$ cat config.mk
export PLATFORM = asap7
export DESIGN_NAME = vga_timing_gen_flat
export DESIGN_NICKNAME = d
export VERILOG_FILES = /design/src/rtl/vga_timing_gen_if.sv /design/src/rtl/vga_timing_gen.sv /design/src/flat_wrapper.sv
export SDC_FILE = /design/constraint.sdc
export NUM_CORES = 1
export LEC_CHECK = 0
export BUFFER_PORTS_ARGS = -buffer_cell BUFx2_ASAP7_75t_R
export CORE_ASPECT_RATIO = 0.9
export CORE_MARGIN = 1
export CORE_UTILIZATION = 58
export CORNER = WC
export DETAILED_ROUTE_END_ITERATION = 6
export MAX_ROUTING_LAYER = M5
export PLACE_DENSITY = 0.81
export SKIP_LAST_GASP = 1
export SLEW_MARGIN = 20
export SYNTH_ARGS = -nofsm -noshare
export SYNTH_HDL_FRONTEND = slang
export SYNTH_SLANG_ARGS = --single-unit
$ cat constraint.sdc
# times in ps, capacitances in fF
create_clock -name clock -period 680 [get_ports clock]
set_clock_uncertainty 5 [all_clocks]
set_input_delay 136 -clock clock [delete_from_list [all_inputs] [get_ports clock]]
set_output_delay 136 -clock clock [all_outputs]
set_load 1 [all_outputs]
$ cat src/rtl/vga_timing_gen_if.sv
// Raster timing bundle from vga_timing_gen to the pattern generator and VGA pins.
interface vga_timing_gen_if;
  logic       h_sync;
  logic       v_sync;
  logic [9:0] col;
  logic [8:0] row;
  logic       video_on;
  logic       frame_start;

  modport master (
    output h_sync,
    output v_sync,
    output col,
    output row,
    output video_on,
    output frame_start
  );

  modport slave (
    input h_sync,
    input v_sync,
    input col,
    input row,
    input video_on,
    input frame_start
  );
endinterface

$ cat src/rtl/vga_timing_gen.sv
// VGA raster timing generator: h/v counters decoded into registered, mutually aligned outputs.
// Optional macro CLK_DIV2_EN: pixel ticks on every second clock (50 MHz clock, 25 MHz pixels).
module vga_timing_gen #(
  parameter int unsigned H_ACTIVE = 640,
  parameter int unsigned H_FP     = 16,
  parameter int unsigned H_SYNC   = 96,
  parameter int unsigned H_BP     = 48,
  parameter int unsigned V_ACTIVE = 480,
  parameter int unsigned V_FP     = 10,
  parameter int unsigned V_SYNC   = 2,
  parameter int unsigned V_BP     = 33,
  parameter bit          SYNC_POL = 1'b0
) (
  input logic              clock,
  input logic              reset_n,
  vga_timing_gen_if.master vga
);

  localparam int unsigned H_TOTAL = H_ACTIVE + H_FP + H_SYNC + H_BP;
  localparam int unsigned V_TOTAL = V_ACTIVE + V_FP + V_SYNC + V_BP;

  // Phase boundaries: each is the first count of the following phase.
  localparam logic [9:0] H_ACT_END  = 10'(H_ACTIVE);
  localparam logic [9:0] H_SYNC_BEG = 10'(H_ACTIVE + H_FP);
  localparam logic [9:0] H_BACK_BEG = 10'(H_ACTIVE + H_FP + H_SYNC);
  localparam logic [9:0] H_MAX      = 10'(H_TOTAL - 1);
  localparam logic [9:0] V_ACT_END  = 10'(V_ACTIVE);
  localparam logic [9:0] V_SYNC_BEG = 10'(V_ACTIVE + V_FP);
  localparam logic [9:0] V_BACK_BEG = 10'(V_ACTIVE + V_FP + V_SYNC);
  localparam logic [9:0] V_MAX      = 10'(V_TOTAL - 1);

  localparam logic [1:0] PH_ACTIVE = 2'd0;
  localparam logic [1:0] PH_FRONT  = 2'd1;
  localparam logic [1:0] PH_SYNC   = 2'd2;
  localparam logic [1:0] PH_BACK   = 2'd3;

  logic       tick;
  logic [9:0] h_cnt_q, h_cnt_d;
  logic [9:0] v_cnt_q, v_cnt_d;
  logic [1:0] h_phase, v_phase;

  logic       h_sync_q, h_sync_d;
  logic       v_sync_q, v_sync_d;
  logic [9:0] col_q, col_d;
  logic [8:0] row_q, row_d;
  logic       video_on_q, video_on_d;
  logic       frame_start_q, frame_start_d;

`ifdef CLK_DIV2_EN
  // Enable is 0 on the first edge after reset, so the first pixel tick lands on the second edge.
  logic pix_en_q;

  always_ff @(posedge clock or negedge reset_n) begin
    if (!reset_n) begin
      pix_en_q <= 1'b0;
    end else begin
      pix_en_q <= ~pix_en_q;
    end
  end

  assign tick = pix_en_q;
`else
  assign tick = 1'b1;
`endif

  always_comb begin
    h_cnt_d = h_cnt_q + 10'd1;
    v_cnt_d = v_cnt_q;
    if (h_cnt_q == H_MAX) begin
      h_cnt_d = '0;
      v_cnt_d = (v_cnt_q == V_MAX) ? '0 : v_cnt_q + 10'd1;
    end
  end

  always_comb begin
    if (h_cnt_q < H_ACT_END) begin
      h_phase = PH_ACTIVE;
    end else if (h_cnt_q < H_SYNC_BEG) begin
      h_phase = PH_FRONT;
    end else if (h_cnt_q < H_BACK_BEG) begin
      h_phase = PH_SYNC;
    end else begin
      h_phase = PH_BACK;
    end

    if (v_cnt_q < V_ACT_END) begin
      v_phase = PH_ACTIVE;
    end else if (v_cnt_q < V_SYNC_BEG) begin
      v_phase = PH_FRONT;
    end else if (v_cnt_q < V_BACK_BEG) begin
      v_phase = PH_SYNC;
    end else begin
      v_phase = PH_BACK;
    end
  end

  // All outputs decode the same counter snapshot so they stay mutually aligned.
  always_comb begin
    video_on_d    = (h_phase == PH_ACTIVE) && (v_phase == PH_ACTIVE);
    col_d         = video_on_d ? h_cnt_q : '0;
    row_d         = video_on_d ? v_cnt_q[8:0] : '0;
    h_sync_d      = (h_phase == PH_SYNC) ? SYNC_POL : ~SYNC_POL;
    v_sync_d      = (v_phase == PH_SYNC) ? SYNC_POL : ~SYNC_POL;
    frame_start_d = (h_cnt_q == '0) && (v_cnt_q == '0);
  end

  always_ff @(posedge clock or negedge reset_n) begin
    if (!reset_n) begin
      h_cnt_q       <= '0;
      v_cnt_q       <= '0;
      h_sync_q      <= ~SYNC_POL;
      v_sync_q      <= ~SYNC_POL;
      col_q         <= '0;
      row_q         <= '0;
      video_on_q    <= 1'b0;
      frame_start_q <= 1'b0;
    end else if (tick) begin
      h_cnt_q       <= h_cnt_d;
      v_cnt_q       <= v_cnt_d;
      h_sync_q      <= h_sync_d;
      v_sync_q      <= v_sync_d;
      col_q         <= col_d;
      row_q         <= row_d;
      video_on_q    <= video_on_d;
      frame_start_q <= frame_start_d;
    end
  end

  assign vga.h_sync      = h_sync_q;
  assign vga.v_sync      = v_sync_q;
  assign vga.col         = col_q;
  assign vga.row         = row_q;
  assign vga.video_on    = video_on_q;
  assign vga.frame_start = frame_start_q;

endmodule

$ cat src/flat_wrapper.sv
// flat-port wrapper written by rule: the top's interface ports become plain ports
module vga_timing_gen_flat 
#(
  parameter int unsigned H_ACTIVE = 640,
  parameter int unsigned H_FP     = 16,
  parameter int unsigned H_SYNC   = 96,
  parameter int unsigned H_BP     = 48,
  parameter int unsigned V_ACTIVE = 480,
  parameter int unsigned V_FP     = 10,
  parameter int unsigned V_SYNC   = 2,
  parameter int unsigned V_BP     = 33,
  parameter bit          SYNC_POL = 1'b0
)
  (clock, reset_n, vga_h_sync, vga_v_sync, vga_col, vga_row, vga_video_on, vga_frame_start);
  vga_timing_gen_if vga_i ();
  input logic clock;
  input logic reset_n;
  output wire logic [$bits(vga_i.h_sync)-1:0] vga_h_sync;
  output wire logic [$bits(vga_i.v_sync)-1:0] vga_v_sync;
  output wire logic [$bits(vga_i.col)-1:0] vga_col;
  output wire logic [$bits(vga_i.row)-1:0] vga_row;
  output wire logic [$bits(vga_i.video_on)-1:0] vga_video_on;
  output wire logic [$bits(vga_i.frame_start)-1:0] vga_frame_start;
  assign vga_h_sync = vga_i.h_sync;
  assign vga_v_sync = vga_i.v_sync;
  assign vga_col = vga_i.col;
  assign vga_row = vga_i.row;
  assign vga_video_on = vga_i.video_on;
  assign vga_frame_start = vga_i.frame_start;
  vga_timing_gen #(.H_ACTIVE(H_ACTIVE), .H_FP(H_FP), .H_SYNC(H_SYNC), .H_BP(H_BP), .V_ACTIVE(V_ACTIVE), .V_FP(V_FP), .V_SYNC(V_SYNC), .V_BP(V_BP), .SYNC_POL(SYNC_POL)) u_core (.clock(clock), .reset_n(reset_n), .vga(vga_i));
endmodule
==> metrics.yaml, run 1 <==
clocking:
  clockBufferDepth: 2
  htreeDepth: 2
  clk_pin_slew_ps: 63
  cts_tree: "built"
  numCtsBuffers: 5
  clk_latency_ps: 82
  cts_sinks: 43
  hold_buffers: 0
  cts.repair_timing.setup_buffer_count: 0
  root_buffer: "BUFx2"
  cts_resized: 0
drt:
  detail_route.wl_per_cell_microns: 1.29
  routed_wirelength_microns: 378
  vias: 1680
  drc: 0
  first_pass_iters: 2
  drt_iter0_drc: 60
  via_per_inst: 5.73
  drtAntennaViolNets: 0
yosys:
  ys_warn_count: 1
  synth_top_area_share_pct: 57.9
  synth_seq_area_share_pct: 57.9
  ys_top_cells_by_count: "43 x DFFASRHQNx1, 33 x INVx1, 20 x NOR2x1"
  async_flop_share_pct: 100
  synth_cell_type_count: 24
  yosysTopAreaCell: "DFFASRHQNx1"
  synth-adder-area-share_pct: 0
  synth_compound_area_share_pct: 5.60
  syn_area_sq_um: 28.1
  synth-simple-area-share_pct: 22.6
  synth_ff_type: "DFFASRHQNx1"
  yosysMostFrequentCell: "DFFASRHQNx1"
  synth-xor-area-share_pct: 5.70
  synth_area_leaders: "DFFASRHQNx1 58%, NOR2x1 6.2%, INVx1 5.1%"
  syn_inst: 179
  synth_comb_area_leader: "simple AND/OR/NAND/NOR gates"
  postSynthAreaPerCell_sq_um: 0.157
  synth-seq-cells: 43
pwr:
  power_mw: 0.0690
  p_leak_nw: 342
  irDropWorstVdd_mv: 1.03
  p_per_area_nw_per_um2: 2070
placement:
  place_area_sq_um: 32.5
  numPortBuffers: 24
  pre_cts_slack_ps: 167
  post-place-cells: 285
  routabilityCongestion: 0.526
  hpwl_microns: 287
layout:
  fin_nets: 246
  final_cell_count_no_fill: 293
  final_area_sq_um: 33.3
  utilization_pct: 70.4
  diodes: 0
  fillCellCount: 254
  drive_gt1_share_pct: 21.6
  synthToLayoutAreaGrowth_pct: 18.2
global_route:
  grt_max_degree: 25
  grt_pass1_vias: 1492
  overflow: 0
  grt_pass1_wl_microns: 662
  track_usage_pct: 8.18
worst_setup_path:
  r2r-start: "u_core.h_cnt_q[0]$_DFF_PN0_"
  crit_path_end_kind: "flop"
  worst-path-max-fanout: 11
  r2r_slack_ps: 154
  startpoint_type: "flop"
  critPathKind: "reg2reg"
  r2r_end: "u_core.v_cnt_q[9]$_DFFE_PN0P_"
  reg2reg_depth: 5
  arrival_ps: 569
  crit_required_ps: 723
sta:
  setup_ws_ps: 154
  rsz0062_at_grt: "false"
  holdWs_ps: 63.2
  tightest_slew_ps: 160
  final_hold_viol_count: 0
  setup_tns_ps: 0
  post-route-period-util_pct: 77.4
  slew_headroom_pct: 49.9
  slew_viol_final: 0
  fmax_ghz: 1.90
  post-route-min-period_ps: 526
  setup_violations: 0
outcome:
  outcome: "finished clean"
worst_hold_path:
  hp-class: "in2async"
job:
  cap_viol_max_count: 0
floorplanning:
  core_sq_um: 47.2
  rows: 24
  ios: 25
  die_area_sq_um: 80.4
  start_util_pct: 59.6
  die_x_microns: 9.34
  chipHeight_microns: 8.61
flip-flops by register name, summed over array words and instances (netlist names):
name,flops
u_core.v_cnt_q,10
u_core.vga.v_sync,1
u_core.vga.row,9
u_core.h_cnt_q,10
u_core.vga.video_on,1
u_core.vga.frame_start,1
u_core.vga.h_sync,1
u_core.vga.col,10
placed cells by master, fill, tap and decap left out, drive strengths merged:
| master | instances |
|---|---|
| OR5 | 3 |
| AND5 | 1 |
| XOR2 | 8 |
| AOI211 | 1 |
| AND4 | 4 |
| AND3 | 4 |
| OR4 | 7 |
| BUF | 33 |
| AOI21 | 3 |
| NAND3 | 2 |
| NOR3 | 1 |
| NAND2 | 4 |
| OR3 | 14 |
| OAI21 | 5 |
| OR2 | 4 |
| INV | 35 |
| TIEHI | 43 |
| AND2 | 3 |
| DFFASRHQN | 43 |
| NOR2 | 20 |
| AO21 | 4 |
| OA211 | 1 |
| XNOR2 | 2 |
routing by layer:
layer / wire length (microns) / global-route usage [%] / up-vias / share of wire (%)
M5: 10 / 2.31 / 0 / 2.6
M2: 144 / 14.3 / 931 / 38
M4: 36 / 2.20 / 17 / 9.5
M6: 0 / - / 0 / 0
M1: - / - / 649 / -
M3: 186 / 12.1 / 83 / 49
M7: 0 / - / - / 0
logic make-up (layout without fill, tap and decap cells):
family,Yosys count,after routing
flip-flops,43,43
AND/OR/NAND/NOR,67,67
buffers and inverters,44,68
AO/OA/AOI/OAI,14,14
XOR/XNOR,10,10
other,1,43
cell type report:
cell class                 instances  area (sq um)  area share [%]
tie                               43          1.88            5.65
clock inverter                     2         0.175           0.526
clock buffer                       6         0.569            1.71
inverter                          33          1.44            4.34
timing repair buffer              27          1.97            5.92
multi-input combinational         91          9.54            28.7
tap                               48          1.40            4.21
sequential                        43          16.3            49.0
worst max-delay path by stage:
stage                                start                             to  slack [ps]
6_report       u_core.h_cnt_q[0]$_DFF_PN0_  u_core.v_cnt_q[9]$_DFFE_PN0P_         154
5_1_grt        u_core.h_cnt_q[0]$_DFF_PN0_  u_core.v_cnt_q[9]$_DFFE_PN0P_         141
4_1_cts        u_core.h_cnt_q[0]$_DFF_PN0_  u_core.v_cnt_q[9]$_DFFE_PN0P_         154
3_5_place_dp   u_core.h_cnt_q[0]$_DFF_PN0_  u_core.v_cnt_q[9]$_DFFE_PN0P_         167
3_3_place_gp   u_core.h_cnt_q[0]$_DFF_PN0_  u_core.v_cnt_q[2]$_DFFE_PN0P_         175
2_1_floorplan  u_core.h_cnt_q[0]$_DFF_PN0_  u_core.v_cnt_q[7]$_DFFE_PN0P_         190
power by group:
group          internal [mW]  switching [mW]
clock network         0.0121          0.0191
logic               0.000124         0.00241
registers             0.0350               0
total                 0.0472          0.0215
worst max-delay path, cell delays in order, from the launching register on:
cell         delay [ps]
DFFASRHQNx1         139
OR5x1               108
OR5x1               101
BUFx2                65
OR3x1                59
OAI21x1              15
Power figures use the tool's default switching activity.
==> run 2, diff against run 1 <==
--- a/config.mk
+++ b/config.mk
@@ -5,10 +5,11 @@
 export SDC_FILE = /design/constraint.sdc
 export NUM_CORES = 1
 export LEC_CHECK = 0
+export ABC_AREA = 1
 export BUFFER_PORTS_ARGS = -buffer_cell BUFx2_ASAP7_75t_R
 export CORE_ASPECT_RATIO = 0.9
 export CORE_MARGIN = 1
-export CORE_UTILIZATION = 58
+export CORE_UTILIZATION = 59
 export CORNER = WC
 export DETAILED_ROUTE_END_ITERATION = 6
 export MAX_ROUTING_LAYER = M5
==> constraint.sdc (replaced) <==
# times in ps, capacitances in fF
create_clock -name clock -period 550 [get_ports clock]
set_clock_uncertainty 5 [all_clocks]
set_input_delay 110 -clock clock [delete_from_list [all_inputs] [get_ports clock]]
set_output_delay 110 -clock clock [all_outputs]
set_load 1 [all_outputs]
==> metrics.yaml, run 2 <==
worst_setup_path:
  crit_required_ps: 593  # -130 ps
  r2r_end: "u_core.v_cnt_q[9]$_DFFE_PN0P_"
  critPathMaxStageDelay_ps: 137  # -2 ps
  r2r-start: "u_core.h_cnt_q[0]$_DFF_PN0_"
  endpoint: "u_core.v_cnt_q[9]$_DFFE_PN0P_"
  crit_chain: "NOR2x2, NAND2x2, INVx4, NAND2x2, NOR2x2, NOR2x1, AOI21x1"
  crit_path_end_kind: "flop"
  reg2reg_depth: 7  # +2
  crit_start: "u_core.h_cnt_q[0]$_DFF_PN0_"
  critPathKind: "reg2reg"
  r2r_slack_ps: 109  # -45 ps
  cp_slowest_cell: "DFFASRHQNx1"
  arrival_ps: 484  # -85 ps
  startpoint_type: "flop"
  worst-path-max-fanout: 23  # +12
sta:
  slew_viol_final: 0  # unchanged
  post-route-period-util_pct: 80.3  # +2.9 points
  rsz0062_at_grt: "false"
  slew_headroom_pct: 30.2  # -20 points
  setup_violations: 0  # unchanged
  setup_tns_ps: 0  # unchanged
  final_hold_viol_count: 0  # unchanged
  post-route-min-period_ps: 441  # -84.8 ps
  fmax_ghz: 2.27  # +19%
  tightest_slew_ps: 223  # +63.1 ps
yosys:
  synth_seq_area_share_pct: 51.5  # -6.5 points
  yosysTopAreaCell: "DFFASRHQNx1"
  async_flop_share_pct: 100  # unchanged
  synth_area_leaders: "DFFASRHQNx1 51%, NOR2x1 6.9%, INVx1 6.4%"
  synth_cell_type_count: 27  # +13%
  ys_warn_count: 1  # unchanged
  syn_inst: 214  # +20%
  ys_top_cells_by_count: "46 x INVx1, 43 x DFFASRHQNx1, 25 x NOR2x1"
  synth_ff_type: "DFFASRHQNx1"
  yosysMostFrequentCell: "INVx1"
  postSynthAreaPerCell_sq_um: 0.148  # -5.9%
  synth_top_area_share_pct: 51.5  # -6.5 points
  synth-seq-cells: 43  # unchanged
  syn_area_sq_um: 31.7  # +13%
clocking:
  clockBufferDepth: 2  # unchanged
  cts_tree: "built"
  cts_resized: 0  # unchanged
  cts.repair_timing.setup_buffer_count: 0  # unchanged
  hold_buffers: 0  # unchanged
  numCtsBuffers: 5  # unchanged
  root_buffer: "BUFx2"
  clk_pin_slew_ps: 61  # -2 ps
  cts_sinks: 43  # unchanged
  htreeDepth: 2  # unchanged
  clk_latency_ps: 81  # about the same
pwr:
  p_clk_share_pct: 45.1  # about the same
  irDropWorstVdd_mv: 0.922  # -11%
  p_per_area_nw_per_um2: 2330  # +12%
  p_switching_mw: 0.0260  # +21%
  power_mw: 0.0852  # +23%
  p_leak_nw: 409  # +19%
  power_frac_comb_pct: 4.1  # about the same
  swShare_pct: 30.5  # -0.64 points
  internal_power_mw: 0.0588  # +25%
  p_seq_share_pct: 50.8  # about the same
global_route:
  track_usage_pct: 8.53  # +0.35 points
  grt_pass1_vias: 1634  # +9.5%
  overflow: 0  # unchanged
  grt_max_degree: 33  # +32%
  grt_pass1_wl_microns: 729  # +10%
layout:
  diodes: 0  # unchanged
  fillCellCount: 274  # +7.9%
  layout_common_cells: "46 x INVx1, 43 x DFFASRHQNx1, 43 x TIEHIx1, 31 x BUFx2, 25 x NOR2x1"
  final_common_cell: "INVx1"
  fin_nets: 284  # +15%
  synthToLayoutAreaGrowth_pct: 15.5
  drive_gt1_share_pct: 28.6  # +7.0 points
floorplanning:
  rows: 25  # +4.2%
  start_util_pct: 61.2  # +1.6 points
  core_sq_um: 51.8  # +9.6%
  die_x_microns: 9.72  # +4.1%
  chipHeight_microns: 8.95  # +4.0%
  ios: 25  # unchanged
  die_area_sq_um: 87.0  # +8.2%
drt:
  routed_wirelength_microns: 436  # +15%
  drt_iter0_drc: 43  # -28%
  drc: 0  # unchanged
  detail_route.wl_per_cell_microns: 1.31  # +1.5%
  via_per_inst: 5.46  # -4.8%
  vias: 1817  # +8.2%
  first_pass_iters: 2  # unchanged
  drtAntennaViolNets: 0  # unchanged
placement:
  routabilityCongestion: 0.520  # -1.2%
  hpwl_microns: 328  # +15%
  numPortBuffers: 24  # unchanged
job:
  cap_viol_max_count: 0  # unchanged
outcome:
  outcome: "finished clean"
worst_hold_path:
  hp-class: "in2async"
==> run 2: cell count changes after synthesis, sizes merged, moves of 6 or more <==
cell   previous run  this run
NAND2             4        14
INV              33        49
NOR2             20        27
OR4               7         1
AND2              3        21
OR3              14         2
==> run 2: worst min-delay path by stage <==
stage	depth (start not counted)	startpoint	endpoint
finish	1	reset_n	u_core.vga.col[3]$_DFF_PN0_
global route	1	reset_n	u_core.vga.col[2]$_DFF_PN0_
CTS	1	reset_n	u_core.vga.col[3]$_DFF_PN0_
detailed placement	0	u_core.h_cnt_q[0]$_DFF_PN0_	u_core.h_cnt_q[0]$_DFF_PN0_
global placement	0	u_core.h_cnt_q[0]$_DFF_PN0_	u_core.h_cnt_q[0]$_DFF_PN0_
floorplan	0	reset_n	u_core.vga.h_sync$_DFF_PN1_
==> run 2: power groups by stage <==
stage,Combinational (mW),Sequential (mW),Clock (mW)
after floorplan,0.00187,0.0448,0
after global placement,0.00341,0.0448,0
after detailed placement,0.00344,0.0448,0
after CTS,0.00344,0.0433,0.0388
after global routing,0.00379,0.0433,0.0406
final,0.00348,0.0433,0.0384
==> run 2: per-layer routing <==
metal | GRT usage, % | vias up | routed length [microns]
M6 | - | 0 | 0
M3 | 12.6 | 74 | 205
M5 | 2.11 | 0 | 12
M2 | 15.4 | 996 | 190
M1 | - | 729 | -
M4 | 2.06 | 18 | 28
M7 | - | - | 0
==> run 2: area by class of cell <==
type / instances / area [sq um] / area share, %
Clock buffer: 7 / 0.642 / 1.75
Clock inverter: 1 / 0.0875 / 0.239
Inverter: 49 / 2.23 / 6.10
Multi-Input combinational cell: 115 / 12.2 / 33.2
Sequential cell: 43 / 16.3 / 44.6
Tap cell: 50 / 1.46 / 3.99
Tie cell: 43 / 1.88 / 5.14
Timing Repair Buffer: 25 / 1.82 / 4.98
==> run 2: critical path, delay by kind of cell (launching register included) <==
family	cells	cell delay (ps)
compound gates	1	27
buf+inv	1	19
flops	1	137
simple gates	5	219
==> run 2: through the flow <==
step | cell area [sq um] | setup slack, ps | hold WS [ps] | std cells | utilization, %
floorplan | 33.5 | 176 | 62.2 | 256 | -
global placement | 35.9 | 131 | 90.5 | 325 | 69.3
detailed placement | 35.9 | 120 | 92.2 | 325 | 69.3
CTS | 36.6 | 111 | 57.0 | 333 | 70.7
global route | 36.6 | 96.8 | 53.6 | 333 | 70.7
finish | 36.6 | 109 | 53.7 | 333 | 70.7
==> run 2: logic make-up (layout without fill, tap and decap cells) <==
group | after synthesis | in the layout | synth area share [%]
compound gates | 22 | 22 | 7.50
xor+xnor | 10 | 10 | 5.06
buf+inv | 55 | 82 | 9.99
flops | 43 | 43 | 51.5
other cells | 1 | 43 | 0.138
simple gates | 83 | 83 | 25.8
==> run 3, diff against run 2 <==
==> constraint.sdc (replaced) <==
# times in ps, capacitances in fF
create_clock -name clock -period 410 [get_ports clock]
set_clock_uncertainty 5 [all_clocks]
set_input_delay 82 -clock clock [delete_from_list [all_inputs] [get_ports clock]]
set_output_delay 82 -clock clock [all_outputs]
set_load 1 [all_outputs]
==> metrics.yaml, run 3 (same netlist as run 2, synthesis figures left out) <==
worst_setup_path:
  worst-path-max-fanout: 12  # -48%
  critPathKind: "reg2reg"
  crit_required_ps: 462  # -131 ps
  r2r_end: "u_core.v_cnt_q[5]$_DFFE_PN0P_"
  r2r-start: "u_core.h_cnt_q[1]$_DFF_PN0_"
  r2r_slack_ps: 13  # -96 ps
  arrival_ps: 449  # -35 ps
  startpoint_type: "flop"
  reg2reg_depth: 8  # +1
  crit_path_end_kind: "flop"
sta:
  tightest_slew_ps: 206  # -17.4 ps
  slew_viol_final: 0  # unchanged
  final_hold_viol_count: 0  # unchanged
  post-route-period-util_pct: 96.9  # +17 points
  setup_ws_ps: 12.8  # -95.7 ps
  rsz0062_at_grt: "false"
  fmax_ghz: 2.52  # +11%
  setup_violations: 0  # unchanged
  setup_tns_ps: 0  # unchanged
  post-route-min-period_ps: 397  # -44.3 ps
  slew_headroom_pct: 35.6  # +5.4 points
pwr:
  power_mw: 0.111  # +30%
  p_per_area_nw_per_um2: 2940  # +26%
  irDropWorstVdd_mv: 0.989  # +7.3%
  p_leak_nw: 435  # +6.5%
drt:
  via_per_inst: 5.39  # -1.3%
  highest_layer: "M5"
  routed_wirelength_microns: 460  # +5.5%
  wl_m4_microns: 57  # +100%
  drtAntennaViolNets: 0  # unchanged
  first_pass_iters: 3  # +1
  vias: 1875  # +3.2%
  wl_m2_microns: 172  # -9.5%
  wl_m3_microns: 216  # +5.4%
  drt_iter0_drc: 27  # -37%
  drc: 0  # unchanged
  detail_route.wl_per_cell_microns: 1.32  # +0.96%
floorplanning:
  die_area_sq_um: 87.0  # unchanged
  chipHeight_microns: 8.95  # unchanged
  die_x_microns: 9.72  # unchanged
  start_util_pct: 61.2  # unchanged
  core_sq_um: 51.8  # unchanged
  ios: 25  # unchanged
  rows: 25  # unchanged
layout:
  layout_common_cells: "46 x INVx1, 43 x DFFASRHQNx1, 43 x TIEHIx1, 42 x BUFx2, 25 x NOR2x1"
  final_area_sq_um: 37.6  # +2.9%
  synthToLayoutAreaGrowth_pct: 18.9
  drive_gt1_share_pct: 32.2  # +3.6 points
  final_cell_count_no_fill: 348  # +4.5%
  final_common_cell: "INVx1"
  diodes: 0  # unchanged
  fin_nets: 299  # +5.3%
global_route:
  track_usage_pct: 9.19  # +0.65 points
  grt_pass1_wl_microns: 782  # +7.3%
  grt_max_degree: 21  # -36%
  grt_pass1_vias: 1753  # +7.3%
  overflow: 0  # unchanged
clocking:
  clockBufferDepth: 2  # unchanged
  root_buffer: "BUFx2"
  htreeDepth: 2  # unchanged
  clk_pin_slew_ps: 67  # +6 ps
  cts_sinks: 43  # unchanged
  cts.repair_timing.setup_buffer_count: 0  # unchanged
  cts_tree: "built"
  numCtsBuffers: 5  # unchanged
  clk_latency_ps: 84  # +3 ps
placement:
  place_area_sq_um: 36.9  # +3.0%
  numPortBuffers: 24  # unchanged
  hpwl_microns: 367  # +12%
  pre_cts_slack_ps: 26.5  # -93.4 ps
  routabilityCongestion: 0.539  # +3.6%
  post-place-cells: 339  # +4.3%
outcome:
  outcome: "finished clean"
worst_hold_path:
  hp-class: "in2async"
job:
  cap_viol_max_count: 0  # unchanged
==> run 3: cell type report <==
class                      instances  area, sq um
tie                               43         1.88
timing repair buffer              40         2.96
multi-input combinational        115         12.2
tap                               50         1.46
sequential                        43         16.3
clock inverter                     3        0.292
fill                             266         14.1
inverter                          49         2.23
clock buffer                       5        0.365
==> run 3: metrics by stage <==
step                      hold WS (ps)  util [%]
after global placement             105      71.3
after floorplan                   34.2         -
after CTS                         20.3      72.7
after detailed placement           105      71.3
final                             18.7      72.7
after global routing              19.9      72.7
==> run 3: timing repair <==
action | 4_1_cts | 5_1_grt
resized for setup | 0 | 0
hold endpoints to repair | 7 | 0
hold buffers | 1 | 0
==> run 3: worst max path at each step <==
| stage | from | endpoint | slack [ps] | cells after the start |
|---|---|---|---|---|
| global route | u_core.h_cnt_q[1]$_DFF_PN0_ | u_core.v_cnt_q[5]$_DFFE_PN0P_ | 2 | 8 |
| floorplan | u_core.h_cnt_q[0]$_DFF_PN0_ | u_core.v_cnt_q[8]$_DFFE_PN0P_ | 36 | 8 |
| finish | u_core.h_cnt_q[1]$_DFF_PN0_ | u_core.v_cnt_q[5]$_DFFE_PN0P_ | 13 | 8 |
| detailed placement | u_core.h_cnt_q[4]$_DFF_PN0_ | u_core.v_cnt_q[3]$_DFFE_PN0P_ | 27 | 8 |
| CTS | u_core.h_cnt_q[1]$_DFF_PN0_ | u_core.v_cnt_q[5]$_DFFE_PN0P_ | 15 | 8 |
| global placement | u_core.h_cnt_q[1]$_DFF_PN0_ | u_core.v_cnt_q[1]$_DFFE_PN0P_ | 35 | 8 |
==> run 3: where the power goes <==
| part | total, mW | switching [mW] | internal (mW) |
|---|---|---|---|
| logic | 0.00492 | 0.00414 | 0.000443 |
| clock network | 0.0476 | 0.0339 | 0.0137 |
| registers | 0.0581 | 0 | 0.0580 |
| total | 0.111 | 0.0380 | 0.0722 |
==> run 3: critical path, stage by stage (launching register included) <==
cell and delay (ps):
DFFASRHQNx1 125, NOR2x2 40, NAND2x2 44, INVx4 19
NAND2x2 20, NOR2x2 17, BUFx3 48, NOR2x1 21
AO21x2 27
==> run 3: layer usage <==
metal	GRT usage [%]	up-vias
M1	-	759
M2	16.4	1002
M3	13.4	97
M4	2.56	17
M5	2.26	0
M6	-	0
M7	-	-
